===== src/rtl/fetch_sequencer_pkg.sv =====
// fetch_sequencer_pkg: shared state encoding, halt opcode and default widths
// for the fetch sequencer and its memory port mux.
package fetch_sequencer_pkg;
  localparam int DEF_ADDR_W = 8;
  localparam int DEF_DATA_W = 16;
  localparam int DEF_WDT_CYCLES = 16;
  localparam logic [3:0] HALT_OPCODE = 4'hF;
  typedef enum logic [2:0] {
    S_IDLE,
    S_FETCH,
    S_CAPTURE,
    S_ISSUE,
    S_EXEC,
    S_HALT,
    S_FAULT
  } state_t;
  function automatic logic is_busy(state_t s);
    return s inside {S_FETCH, S_CAPTURE, S_ISSUE, S_EXEC};
  endfunction
endpackage


===== src/rtl/fetch_sequencer_mem_mux.sv =====
// seq_mem_mux: shared memory port mux; fetch owns the address in FETCH, the
// interpreter owns the whole port in EXEC, and nobody may write otherwise.
module seq_mem_mux #(
  parameter int ADDR_W = 8,
  parameter int DATA_W = 16
) (
  input  logic              i_fetch,
  input  logic              i_exec,
  input  logic [ADDR_W-1:0] i_pc,
  input  logic              i_ii_rw,
  input  logic [ADDR_W-1:0] i_ii_addr,
  input  logic [DATA_W-1:0] i_ii_wdata,
  input  logic [DATA_W-1:0] i_mem_rdata,
  output logic [ADDR_W-1:0] o_mem_addr,
  output logic              o_mem_we,
  output logic [DATA_W-1:0] o_mem_wdata,
  output logic [DATA_W-1:0] o_ii_rdata
);
  assign o_mem_addr  = i_exec ? i_ii_addr : i_fetch ? i_pc : '0;
  assign o_mem_we    = i_exec & i_ii_rw;
  assign o_mem_wdata = i_exec ? i_ii_wdata : '0;
  assign o_ii_rdata  = i_mem_rdata;
endmodule


===== src/rtl/fetch_sequencer.sv =====
// fetch_sequencer: fetch/capture/issue/exec controller that hands instructions to an
// external interpreter and lends it the shared memory port while it executes.
module fetch_sequencer
  import fetch_sequencer_pkg::*;
#(
  parameter int                ADDR_W     = DEF_ADDR_W,
  parameter int                DATA_W     = DEF_DATA_W,
  parameter int                WDT_CYCLES = DEF_WDT_CYCLES,
  parameter logic [ADDR_W-1:0] START_PC   = '0
) (
  input  logic              clk,
  input  logic              rst_n,
  input  logic              run,
  input  logic              step,
  input  logic              restart,
  output logic [ADDR_W-1:0] mem_addr,
  output logic              mem_we,
  output logic [DATA_W-1:0] mem_wdata,
  input  logic [DATA_W-1:0] mem_rdata,
  output logic [DATA_W-1:0] ii_inst,
  output logic              ii_start,
  input  logic              ii_done,
  input  logic              ii_mem_rw,
  input  logic [ADDR_W-1:0] ii_mem_addr,
  input  logic [DATA_W-1:0] ii_mem_wdata,
  output logic [DATA_W-1:0] ii_mem_rdata,
  output logic [ADDR_W-1:0] pc,
  output logic              busy,
  output logic              halted,
  output logic              fault
);
  localparam int WDT_W = $clog2(WDT_CYCLES + 1);
  state_t            r_state, w_nxt;
  logic [ADDR_W-1:0] r_pc;
  logic [DATA_W-1:0] r_inst;
  logic [WDT_W-1:0]  r_wdt;
  logic              r_ii_start, r_busy, r_halted, r_fault;
  logic              w_halt_op, w_wdt_exp, w_restart_ok, w_fetch, w_exec;
  assign w_halt_op    = mem_rdata[DATA_W-1 -: 4] == HALT_OPCODE;
  assign w_wdt_exp    = r_wdt == WDT_W'(WDT_CYCLES - 1);
  assign w_restart_ok = restart && (r_state inside {S_IDLE, S_HALT, S_FAULT});
  assign w_fetch      = r_state == S_FETCH;
  assign w_exec       = r_state == S_EXEC;
  always_comb begin
    w_nxt = r_state;
    case (r_state)
      S_IDLE:    w_nxt = (run && !restart) ? S_FETCH : S_IDLE;
      S_FETCH:   w_nxt = S_CAPTURE;
      S_CAPTURE: w_nxt = w_halt_op ? S_HALT : S_ISSUE;
      S_ISSUE:   w_nxt = S_EXEC;
      // completion beats the watchdog when both land on the same cycle
      S_EXEC:    w_nxt = ii_done ? ((run && !step) ? S_FETCH : S_IDLE)
                                 : (w_wdt_exp ? S_FAULT : S_EXEC);
      S_HALT:    w_nxt = restart ? S_IDLE : S_HALT;
      S_FAULT:   w_nxt = restart ? S_IDLE : S_FAULT;
      default:   w_nxt = S_IDLE;
    endcase
  end
  always_ff @(posedge clk or negedge rst_n) begin
    if (!rst_n) begin
      r_state    <= S_IDLE;
      r_pc       <= START_PC;
      r_inst     <= '0;
      r_wdt      <= '0;
      r_ii_start <= 1'b0;
      r_busy     <= 1'b0;
      r_halted   <= 1'b0;
      r_fault    <= 1'b0;
    end else begin
      r_state    <= w_nxt;
      r_ii_start <= w_nxt == S_ISSUE;
      r_busy     <= is_busy(w_nxt);
      r_halted   <= w_nxt == S_HALT;
      r_fault    <= w_nxt == S_FAULT;
      r_wdt      <= (w_exec && w_nxt == S_EXEC) ? r_wdt + 1'b1 : '0;
      if (r_state == S_CAPTURE) begin
        r_inst <= mem_rdata;
        r_pc   <= r_pc + 1'b1;
      end
      if (w_restart_ok) r_pc <= START_PC;
    end
  end
  seq_mem_mux #(.ADDR_W(ADDR_W), .DATA_W(DATA_W)) u_mux (
    .i_fetch    (w_fetch),
    .i_exec     (w_exec),
    .i_pc       (r_pc),
    .i_ii_rw    (ii_mem_rw),
    .i_ii_addr  (ii_mem_addr),
    .i_ii_wdata (ii_mem_wdata),
    .i_mem_rdata(mem_rdata),
    .o_mem_addr (mem_addr),
    .o_mem_we   (mem_we),
    .o_mem_wdata(mem_wdata),
    .o_ii_rdata (ii_mem_rdata)
  );
  assign pc       = r_pc;
  assign ii_inst  = r_inst;
  assign ii_start = r_ii_start;
  assign busy     = r_busy;
  assign halted   = r_halted;
  assign fault    = r_fault;
endmodule


===== config.mk =====
export PLATFORM = asap7
export DESIGN_NAME = fetch_sequencer
export DESIGN_NICKNAME = d
export VERILOG_FILES = /design/src/rtl/fetch_sequencer_pkg.sv /design/src/rtl/fetch_sequencer_mem_mux.sv /design/src/rtl/fetch_sequencer.sv
export SDC_FILE = /design/constraint.sdc
export NUM_CORES = 1
export LEC_CHECK = 0
export BUFFER_PORTS_ARGS = -buffer_cell BUFx2_ASAP7_75t_R
export CORE_MARGIN = 2.5
export CORE_UTILIZATION = 35
export CORNER = BC
export DETAILED_ROUTE_END_ITERATION = 12
export GPL_TIMING_DRIVEN = 0
export HOLD_SLACK_MARGIN = 3.0
export PLACE_DENSITY = 0.75
export REMOVE_ABC_BUFFERS = 1
export SYNTH_ARGS = -nofsm -noshare
export SYNTH_HDL_FRONTEND = slang
export SYNTH_SLANG_ARGS = --single-unit

===== constraint.sdc =====
# times in ps, capacitances in fF
create_clock -name clk -period 610 [get_ports clk]
set_input_delay 122 -clock clk [delete_from_list [all_inputs] [get_ports clk]]
set_output_delay 122 -clock clk [all_outputs]
set_load 1 [all_outputs]

==> results of run 1 <==
registers in the layout, summed over array words and instances, names as in the netlist:
register and cells:
busy 1, fault 1, halted 1, ii_inst 16, ii_start 1, pc 8
r_state 3, r_wdt 5
power by group through the flow:
stage	clock network (uW)	registers (uW)	logic, uW
3_5_place_dp	0	138	199
5_1_grt	58.3	137	208
2_1_floorplan	0	135	132
3_3_place_gp	0	137	197
4_1_cts	55.8	135	200
6_report	54.4	135	196
worst min path at each step:
stage | startpoint | to | slack [ps] | depth (start not counted)
after floorplan | r_wdt[2] | r_wdt[2] | 46 | 2
after global placement | r_wdt[2] | r_wdt[2] | 47 | 2
after detailed placement | ii_inst[9] | ii_inst[9] | 48 | 2
after CTS | ii_inst[9] | ii_inst[9] | 48 | 2
after global routing | ii_inst[12] | ii_inst[12] | 49 | 2
final | ii_inst[9] | ii_inst[9] | 48 | 2
critical path, stage by stage, from the launching register on:
cell	delay, ps
DFFASRHQNx1	69
INVx2	12
AND3x1	61
AO22x1	32
BUFx2	15
through the flow:
stage / power, uW / hold slack [ps] / setup slack, ps
global placement: 334 / 47.5 / 303
global route: 403 / 49.1 / 242
floorplan: 267 / 46.5 / 330
finish: 385 / 48.0 / 257
detailed placement: 336 / 47.6 / 300
CTS: 390 / 48.0 / 254
cells by family (layout without fill, tap and decap cells):
group / Yosys count / in the layout / share of synthesized area (%)
xor gates and xnor gates: 9 / 9 / 5.05
other: 1 / 36 / 0.151
buffers and inverters: 59 / 156 / 12.4
DFF: 36 / 36 / 47.2
AOI/OAI and AO/OA: 33 / 33 / 11.8
and+or+nand+nor: 76 / 76 / 23.4
Yosys cell counts:
library cell | n | area [um2]
OAI21x1 | 2 | 0.233
AO221x1 | 1 | 0.146
AO22x1 | 8 | 1.05
DFFASRHQNx1 | 36 | 13.6
OA21x2 | 3 | 0.306
BUFx6f | 2 | 0.292
XNOR2x2 | 5 | 0.802
BUFx2 | 23 | 1.68
BUFx4f | 1 | 0.117
INVx1 | 31 | 1.36
XNOR2x1 | 1 | 0.175
NAND2x1 | 4 | 0.350
AND3x2 | 1 | 0.102
OR3x1 | 6 | 0.525
OR4x1 | 3 | 0.306
OR2x2 | 2 | 0.175
TIEHIx1 | 1 | 0.0437
INVx3 | 1 | 0.0729
AND2x2 | 37 | 3.24
OR5x1 | 1 | 0.117
AO21x1 | 19 | 1.66
AND3x1 | 15 | 1.31
AND4x1 | 2 | 0.204
INVx2 | 1 | 0.0583
XOR2x2 | 3 | 0.481
NOR2x1 | 5 | 0.437
layout make-up:
cell class	count	area, um2
Sequential cell	36	13.6
Tie cell	36	1.57
Fill cell	425	38.6
Clock buffer	7	0.671
Clock inverter	1	0.0729
Multi-Input combinational cell	118	11.6
Inverter	33	1.49
Timing Repair Buffer	115	8.38
Tap cell	64	1.87
routing by layer:
metal | vias up | GRT usage (%) | wire length, um
M1 | 883 | - | -
M2 | 1151 | 7.21 | 221
M3 | 172 | 9.98 | 388
M4 | 111 | 2.83 | 76
M5 | 0 | 3.86 | 132
M6 | 0 | 0 | 0
M7 | - | 0 | 0
==> summary.md, run 1 <==
| Metric | Value |
|---|---|
| Maximum VDD drop | `0.00191 V` |
| Final Max Tran Viols | `0` |
| TritonRoute pass-1 iters | `2` |
| Vias per cell | `5.65` |
| Setup CP Type | `reg -> out` |
| Antenna cells | `0` |
| R2R Path Start | `r_state[0]` |
| Synth cell types | `26` |
| Syn Area/Cell | `approximately 0.13 um2` |
| Period Utilization, post-route | `between 50% and 60%` |
| Sequential fraction of the synthesis area | `47.2%` |
| R2R Setup Slk | `344 ps` |
| Max Freq | `about 2.8 GHz` |
| Power Density | `between 9000 and 10000 nW/um2` |
| #FFs+latches synth | `36` |
| Area growth, synth to finish | `36.1%` |
| Reg clk slew, reported paths | `24 ps` |
| # IOs | `116` |
| CP Capture Point | `mem_addr[3]` |
| Dpl hpwl | `roughly 700 um` |
| Status | `finished clean` |
| Starting Density | `between 30% and 40%` |
| Vias in the first global route | `~2200` |
| # port buffers | `approximately 120` |
| Vias | `approximately 2300` |
| Final ANT Viol Nets | `0` |
| Net Sw Frac | `36.2%` |
| DRC viols | `0` |
| Final setup violation count | `0` |
| Cell Area, Synth | `roughly 29 um2` |
| Worst-path fanout max | `26` |
| H-Tree Depth | `2` |
| Worst-case reg-to-reg path depth | `6` |
| Psw | `about 140 uW` |
| Leak | `between 0.015 and 0.02 uW` |
| CTS tree | `done` |
| Post-CTS Setup Inserts | `0` |
| Die H | `14.1 um` |
| Worst path arrival time | `around 230 ps` |
| HP Class | `reg -> reg` |
| Total wire length | `approximately 800 um` |
| Clock power share | `between 10% and 20%` |
| Clk root buf | `BUFx2` |
| Worst-skew pair later-pin latency | `between 30 and 40 ps` |
| Clk sinks | `36` |
| Cells after Synth | `between 200 and 250` |
| Die area | `between 150 and 200 um2` |
| Relative slew slack | `around three fifths` |
| CTS buffer count | `5` |
| Clock Path Buffers | `2` |
| Clock skew | `approximately 3.3 ps` |
| Final min period | `around 350 ps` |
| Reg power frac | `35.1%` |
| Worst setup path start | `r_state[2]` |
| Reg-to-Reg End | `pc[7]` |
| Largest net degree at the start of global routing | `37` |
| Combinational fraction of design power | `50.8%` |
| Total track usage | `around 4.8%` |
| Layout Utilization | `between 50% and 60%` |
| WP data required | `about 500 ps` |
| Setup TNS | `0 ps` |
| Hold Vio Cnt, Final | `0` |
| RSZ-0062 raised after global routing | `no` |
| Core area | `77.9 um2` |
| Warnings from Yosys | `1` |
| Crit path capture type | `output pin` |
| Starting DRT DRC Count | `20` |
| Commonest cells after routing, fill and taps aside | `121 x BUFx2, 37 x AND2x2, 36 x DFFASRHQNx1, 36 x TIEHIx1, 31 x INVx1` |
| Post-CTS Hold Fix Bufs | `0` |
| Crit start category | `register` |
| First-pass GRT wire length | `about 1200 um` |
| Worst-Margin Slew | `roughly 130 ps` |
| Number of gates resized after CTS | `0` |
| Num rows | `32` |
| Max_cap viols | `0` |
| Commonest non-fill, non-tap cell in the layout | `BUFx2` |
| Nets | `just under 400` |
| Int Pwr | `~250 uW` |
| Total gr overflow | `0` |
| Die Wd | `approximately 14 um` |
| Routed len/inst | `around 2 um` |
| Placer Congestion | `0.559` |
| Final instance area | `between 30 and 40 um2` |
| Inst Count DP | `about 400` |
| Placed Area | `approximately 39 um2` |
| Share of cells above drive strength 1 | `between 50% and 60%` |
| Finished Layout Cells | `a little over 400` |
Note: power is estimated with default switching activity, not from simulation.
==> run 2: changes to the inputs <==
--- a/config.mk
+++ b/config.mk
@@ -12,7 +12,7 @@
 export DETAILED_ROUTE_END_ITERATION = 12
 export GPL_TIMING_DRIVEN = 0
 export HOLD_SLACK_MARGIN = 3.0
-export PLACE_DENSITY = 0.75
+export PLACE_DENSITY = 0.78
 export REMOVE_ABC_BUFFERS = 1
 export SYNTH_ARGS = -nofsm -noshare
 export SYNTH_HDL_FRONTEND = slang
==> constraint.sdc (replaced) <==
# times in ps, capacitances in fF
create_clock -name clk -period 295 [get_ports clk]
set_input_delay 59 -clock clk [delete_from_list [all_inputs] [get_ports clk]]
set_output_delay 59 -clock clk [all_outputs]
set_load 1 [all_outputs]
==> run 2 against run 1 <==
Compared with the run above:
- non-clock buffer count unchanged
- clock power up 93%
- critical path depth up 2
- first-iteration DRC count up 20%
- hold slack worse by 14 ps
- clock skew down 0.71 ps
- combinational power up 110%
- critical path type is now reg -> reg
==> summary.md, run 2 (synthesized netlist as in run 1, its figures left out) <==
| Metric | Value |
|---|---|
| Status | `finished clean` |
| Fill cells | `438 (+3.1%)` |
| # IOs | `116 (unchanged)` |
| Max reg flops | `16 (unchanged)` |
| Vias | `2289 (-1.2%)` |
| WP depth | `6 (+2)` |
| Psw | `286 uW (+110%)` |
| Nets | `392 (unchanged)` |
| Worst setup path start | `r_state[0]` |
| Crit start category | `register` |
| Area of the multi-input gates | `11.6 um2 (+0.12%)` |
| Vias per cell | `5.58 (-1.2%)` |
| Crit path max-delay family | `simple AND/OR/NAND/NOR gates` |
| Clock power share | `13.3% (-0.8 points)` |
| Hold Vio Cnt, Final | `0 (unchanged)` |
| Commonest non-fill, non-tap cell in the layout | `BUFx2` |
| Worst-case reg-to-reg path depth | `6 (unchanged)` |
| Dpl hpwl | `686 um (-2.6%)` |
| Buf/Inv on CP | `1 (-1)` |
| Starting Density | `37.1% (unchanged)` |
| Maximum VDD drop | `0.00427 V (+120%)` |
| Area growth, synth to finish | `36.0%` |
| DRC viols | `0 (unchanged)` |
| Slowest-stage cell, CP | `DFFASRHQNx1` |
| CP Capture Point | `pc[7]` |
| H-Tree Depth | `2 (unchanged)` |
| Int Pwr | `503 uW (+100%)` |
| R2R Setup Slk | `24 ps (-320 ps)` |
| Largest net degree at the start of global routing | `37 (unchanged)` |
| Clock Path Buffers | `2 (unchanged)` |
| Crit path largest cell delay | `69 ps (about the same)` |
| Total wire length | `808 um (-1.2%)` |
| Placer Congestion | `0.534 (-4.3%)` |
| CP Cell Sequence | `INVx3, OR3x1, OR5x1, OR4x1, XNOR2x1, AND2x2` |
| Final ANT Viol Nets | `0 (unchanged)` |
| First-pass GRT wire length | `1200 um (+0.50%)` |
| Share of cells above drive strength 1 | `51.2% (+0.29 points)` |
| CTS tree | `done` |
| Placed Area | `38.6 um2 (unchanged)` |
| Clk sinks | `36 (unchanged)` |
| Die H | `14.1 um (unchanged)` |
| WP data required | `320 ps (-168 ps)` |
| Num rows | `32 (unchanged)` |
| R2R Path Start | `r_state[0]` |
| RSZ-0062 raised after global routing | `no` |
| Max_cap viols | `0 (unchanged)` |
| Antenna cells | `0 (unchanged)` |
| Sequential cell area | `13.6 um2 (unchanged)` |
| Total gr overflow | `0 (unchanged)` |
| Combinational fraction of design power | `51.3% (+0.5 points)` |
| Routed len/inst | `1.97 um (-1.2%)` |
| Starting DRT DRC Count | `24 (+20%)` |
| Worst-skew pair later-pin latency | `37 ps (about the same)` |
| Relative slew slack | `59.6% (-1.3 points)` |
| Clock skew | `2.54 ps (-0.711 ps)` |
| Inst Count DP | `402 (unchanged)` |
| Worst path arrival time | `296 ps (+65 ps)` |
| Final hold slack | `34.3 ps (-13.7 ps)` |
| Finished Layout Cells | `410 (unchanged)` |
| CTS buffer count | `5 (unchanged)` |
| Reg power frac | `35.4% (+0.3 points)` |
| Clk root buf | `BUFx2` |
| TritonRoute pass-1 iters | `2 (unchanged)` |
| Total track usage | `4.82% (-0.023 points)` |
| Final setup violation count | `0 (unchanged)` |
| # port buffers | `115 (unchanged)` |
| Final instance area | `39.3 um2 (-0.11%)` |
| Leak | `0.0196 uW (-0.30%)` |
| Commonest cells after routing, fill and taps aside | `122 x BUFx2, 37 x AND2x2, 36 x DFFASRHQNx1, 36 x TIEHIx1, 31 x INVx1` |
| Final Max Tran Viols | `0 (unchanged)` |
| Crit path capture type | `register` |
| Net Sw Frac | `36.3% (+0.063 points)` |
| Die area | `198 um2 (unchanged)` |
| Reg-to-Reg End | `pc[7]` |
| Max Freq | `approximately 3.7 GHz` |
| Vias in the first global route | `2252 (+2.0%)` |
| Worst-Margin Slew | `129 ps (+4.17 ps)` |
| Reg clk slew, reported paths | `22 ps (about the same)` |
| Period Utilization, post-route | `approximately nine tenths` |
| Power Density | `20100 nW/um2 (+110%)` |
| Setup CP Type | `reg -> reg` |
| HP Class | `in -> async` |
| Worst-path fanout max | `20 (-23%)` |
| Setup TNS | `0 ps (unchanged)` |
| Post-CTS Setup Inserts | `0 (unchanged)` |
| Core area | `77.9 um2 (unchanged)` |
| Total power | `789 uW (+100%)` |
| Die Wd | `14.1 um (unchanged)` |
| Final min period | `~270 ps` |
-- run 2: cell count changes in the layout (fill, tap and decap cells not counted), sizes merged --
cell / delta
INV: -1
BUF: +1
-- run 2: metal layers --
| metal | wire, um | track usage [%] | up-vias |
|---|---|---|---|
| M3 | 390 | 10.1 | 165 |
| M7 | 0 | 0 | - |
| M2 | 217 | 7.50 | 1135 |
| M4 | 75 | 2.39 | 104 |
| M5 | 123 | 3.72 | 2 |
| M6 | 0 | 0 | 0 |
| M1 | - | - | 883 |
-- run 2: what timing repair did --
action                     4_1_cts  5_1_grt
resized for setup                0        1
hold buffers                     0        0
setup endpoints to repair        0       10
-- run 2: how the worst min path moves through the flow --
stage / to / slack, ps / cells after the start
after CTS: r_wdt[4] / 41 / 1
after global routing: busy / 37 / 1
after detailed placement: ii_inst[6] / 48 / 2
after global placement: r_wdt[2] / 47 / 2
after floorplan: busy / 42 / 0
final: busy / 34 / 1
-- run 2: layout make-up --
class	count	share of cell area (%)
Clock buffer	8	1.74
Inverter	33	3.79
Multi-Input combinational cell	118	29.6
Sequential cell	36	34.7
Tap cell	64	4.75
Tie cell	36	4.01
Timing Repair Buffer	115	21.3
-- run 2: power groups by stage --
stage               logic (uW)  registers, uW  clock network [uW]
detailed placement         411            285                   0
finish                     405            280                 105
global route               429            283                 111
floorplan                  273            280                   0
global placement           408            284                   0
CTS                        413            280                 106
-- run 2: stage by stage --
stage | util, % | worst slack [ps]
3_3_place_gp | 49.5 | 31.4
3_5_place_dp | 49.5 | 29.0
5_1_grt | 50.4 | 15.3
4_1_cts | 50.4 | 2.36
6_report | 50.4 | 24.4
2_1_floorplan | - | 49.7
==> run 3: changes to the inputs <==
--- a/config.mk
+++ b/config.mk
@@ -6,6 +6,7 @@
 export NUM_CORES = 1
 export LEC_CHECK = 0
 export BUFFER_PORTS_ARGS = -buffer_cell BUFx2_ASAP7_75t_R
+export CORE_ASPECT_RATIO = 0.7
 export CORE_MARGIN = 2.5
 export CORE_UTILIZATION = 35
 export CORNER = BC
==> run 3 against run 2 <==
Compared with the run above:
- clock power is 48% higher
- setup slack worse by 3.3 ps
- sequential share of layout area is 0.090 points lower
- sequential cell count stayed put
- global-route usage is 0.14 points higher
- count of clock-buffer cells in the layout is 1 lower
- power is 6.7% higher
- combinational power hardly changed
- clock skew is 0.62 ps lower
- design area is 0.26% higher
- register-to-register slack better by 5 ps
- die area is 0.73% higher
- largest cell class unchanged
==> summary.md, run 3 (synthesized netlist as in run 1, its figures left out) <==
| Metric | Value |
|---|---|
| Period Utilization, post-route | `92.9% (+1.1 points)` |
| Dpl hpwl | `704 um (+2.6%)` |
| Die area | `200 um2 (+0.73%)` |
| Core area | `78.7 um2 (+1.0%)` |
| Slowest-stage cell, CP | `DFFASRHQNx1` |
| Starting Density | `36.7% (-0.38 points)` |
| TritonRoute pass-1 iters | `3 (+1)` |
| Area of the multi-input gates | `11.6 um2 (unchanged)` |
| Starting DRT DRC Count | `28 (+17%)` |
| Crit start category | `register` |
| # port buffers | `115 (unchanged)` |
| Final Max Tran Viols | `0 (unchanged)` |
| Vias in the first global route | `2240 (-0.53%)` |
| H-Tree Depth | `2 (unchanged)` |
| Sequential cell area | `13.6 um2 (unchanged)` |
| Routed len/inst | `2.10 um (+6.4%)` |
| Num rows | `27 (-16%)` |
| Total wire length | `839 um (+3.8%)` |
| Clk root buf | `BUFx4` |
| Nets | `392 (unchanged)` |
| Status | `finished clean` |
| Finished Layout Cells | `400 (-2.4%)` |
| Crit path largest cell delay | `67 ps (-2 ps)` |
| Crit path max-delay family | `flip-flops` |
| Hold Vio Cnt, Final | `0 (unchanged)` |
| Clock power share | `18.4% (+5.1 points)` |
| Leak | `0.0201 uW (+2.4%)` |
| Total track usage | `4.96% (+0.14 points)` |
| First-pass GRT wire length | `1260 um (+4.7%)` |
| Net Sw Frac | `35.2% (-1.1 points)` |
| Setup TNS | `0 ps (unchanged)` |
| Total gr overflow | `0 (unchanged)` |
| Vias per cell | `5.80 (+3.9%)` |
| Reg clk slew, reported paths | `17 ps (-5 ps)` |
| CTS tree | `done` |
| Max_cap viols | `0 (unchanged)` |
| Clock skew | `1.92 ps (-0.620 ps)` |
| Relative slew slack | `61.1% (+1.5 points)` |
| Clk sinks | `36 (unchanged)` |
| Worst path arrival time | `215 ps (-81 ps)` |
| Final setup violation count | `0 (unchanged)` |
| Commonest non-fill, non-tap cell in the layout | `BUFx2` |
| Layout Utilization | `50.0% (-0.39 points)` |
| Worst-Margin Slew | `124 ps (-4.83 ps)` |
| WP data required | `236 ps (-84 ps)` |
| Maximum VDD drop | `0.00756 V (+77%)` |
| Post-CTS Setup Inserts | `0 (unchanged)` |
| Worst-skew pair later-pin latency | `41 ps (+4 ps)` |
| Crit path capture type | `output pin` |
| Placer Congestion | `0.532 (-0.45%)` |
| RSZ-0062 raised after global routing | `no` |
| Reg power frac | `33.3% (-2.1 points)` |
| Worst-path fanout max | `26 (+30%)` |
| Buf/Inv on CP | `2 (+1)` |
| Final ANT Viol Nets | `0 (unchanged)` |
| Fill cells | `412 (-5.9%)` |
| # IOs | `116 (unchanged)` |
| Vias | `2321 (+1.4%)` |
| DRC viols | `0 (unchanged)` |
| Area growth, synth to finish | `36.3%` |
| Die H | `12.6 um (-11%)` |
| Clock Path Buffers | `2 (unchanged)` |
| CTS buffer count | `5 (unchanged)` |
| Largest net degree at the start of global routing | `37 (unchanged)` |
| Post-CTS Hold Fix Bufs | `0 (unchanged)` |
| Inst Count DP | `392 (-2.5%)` |
| Psw | `296 uW (+3.4%)` |
| Number of gates resized after CTS | `1 (+1)` |
| Die Wd | `15.9 um (+13%)` |
| Setup CP Type | `reg -> out` |
| Combinational fraction of design power | `48.3% (-3.0 points)` |
| Final min period | `274 ps (+3.34 ps)` |
| Max reg flops | `16 (unchanged)` |
| Total power | `842 uW (+6.7%)` |
| HP Class | `in -> async` |
| Antenna cells | `0 (unchanged)` |
| Share of cells above drive strength 1 | `51.2% (unchanged)` |
| CP Cell Sequence | `INVx2, AND3x2, AO22x1, BUFx2` |
| Commonest cells after routing, fill and taps aside | `115 x BUFx2, 37 x AND2x2, 36 x DFFASRHQNx1, 36 x TIEHIx1, 31 x INVx1` |
| Int Pwr | `546 uW (+8.6%)` |
| Max Freq | `3.65 GHz (-1.2%)` |
| Power Density | `21400 nW/um2 (+6.4%)` |
-- run 3: cell types whose count changed in the layout (fill, tap and decap cells not counted), sizes merged --
| cell | previous run | this run |
|---|---|---|
| INV | 33 | 34 |
| BUF | 123 | 122 |
-- run 3: path summary, 6_finish.rpt --
kind,startpoint,endpoint,slack [ps],depth (start not counted)
min reg2reg,ii_inst[4],ii_inst[4],48,2
min in group clk,ii_done,r_wdt[1],41,3
min,rst_n,ii_inst[4],34,1
max reg2reg,r_state[0],pc[7],29,6
max,r_state[2],mem_addr[6],21,4
max in group asynchronous,rst_n,r_wdt[0],233,1
-- run 3: per-layer routing --
layer	routed length [um]	global-route usage (%)	up-vias	share of wire (%)
M1	-	-	883	-
M2	275	9.20	1174	33
M3	344	8.71	178	41
M4	129	3.76	86	15
M5	90	2.97	0	11
M6	0	0	0	0
M7	0	0	-	0
-- run 3: per-stage QoR --
step | area [um2] | hold WS [ps] | setup slack, ps
final | 39.4 | 33.7 | 21.1
after detailed placement | 38.3 | 47.8 | 31.3
after global routing | 39.4 | 37.0 | 14.1
after floorplan | 28.3 | 42.1 | 49.7
after global placement | 38.3 | 47.5 | 32.3
after CTS | 39.4 | 38.7 | 23.4
-- run 3: power by group through the flow --
| stage | sequential (uW) | combinational (uW) | clock [uW] |
|---|---|---|---|
| after floorplan | 280 | 273 | 0 |
| after global placement | 283 | 408 | 0 |
| after detailed placement | 285 | 412 | 0 |
| after CTS | 281 | 412 | 158 |
| after global routing | 284 | 430 | 163 |
| final | 280 | 407 | 155 |
-- run 3: cell type report --
type	count	area share (%)
Sequential cell	36	34.7
Inverter	33	3.78
Timing Repair Buffer	115	21.3
Tie cell	36	4.00
Tap cell	54	4.00
Clock inverter	1	0.259
Multi-Input combinational cell	118	29.5
Clock buffer	7	2.48
-- run 3: worst reg2reg max path, stage delays in order (launching register included) --
cell	delay, ps
DFFASRHQNx1	68
INVx3	13
OR3x1	60
OR5x1	52
OR4x1	36
XNOR2x1	10
AND2x2	16
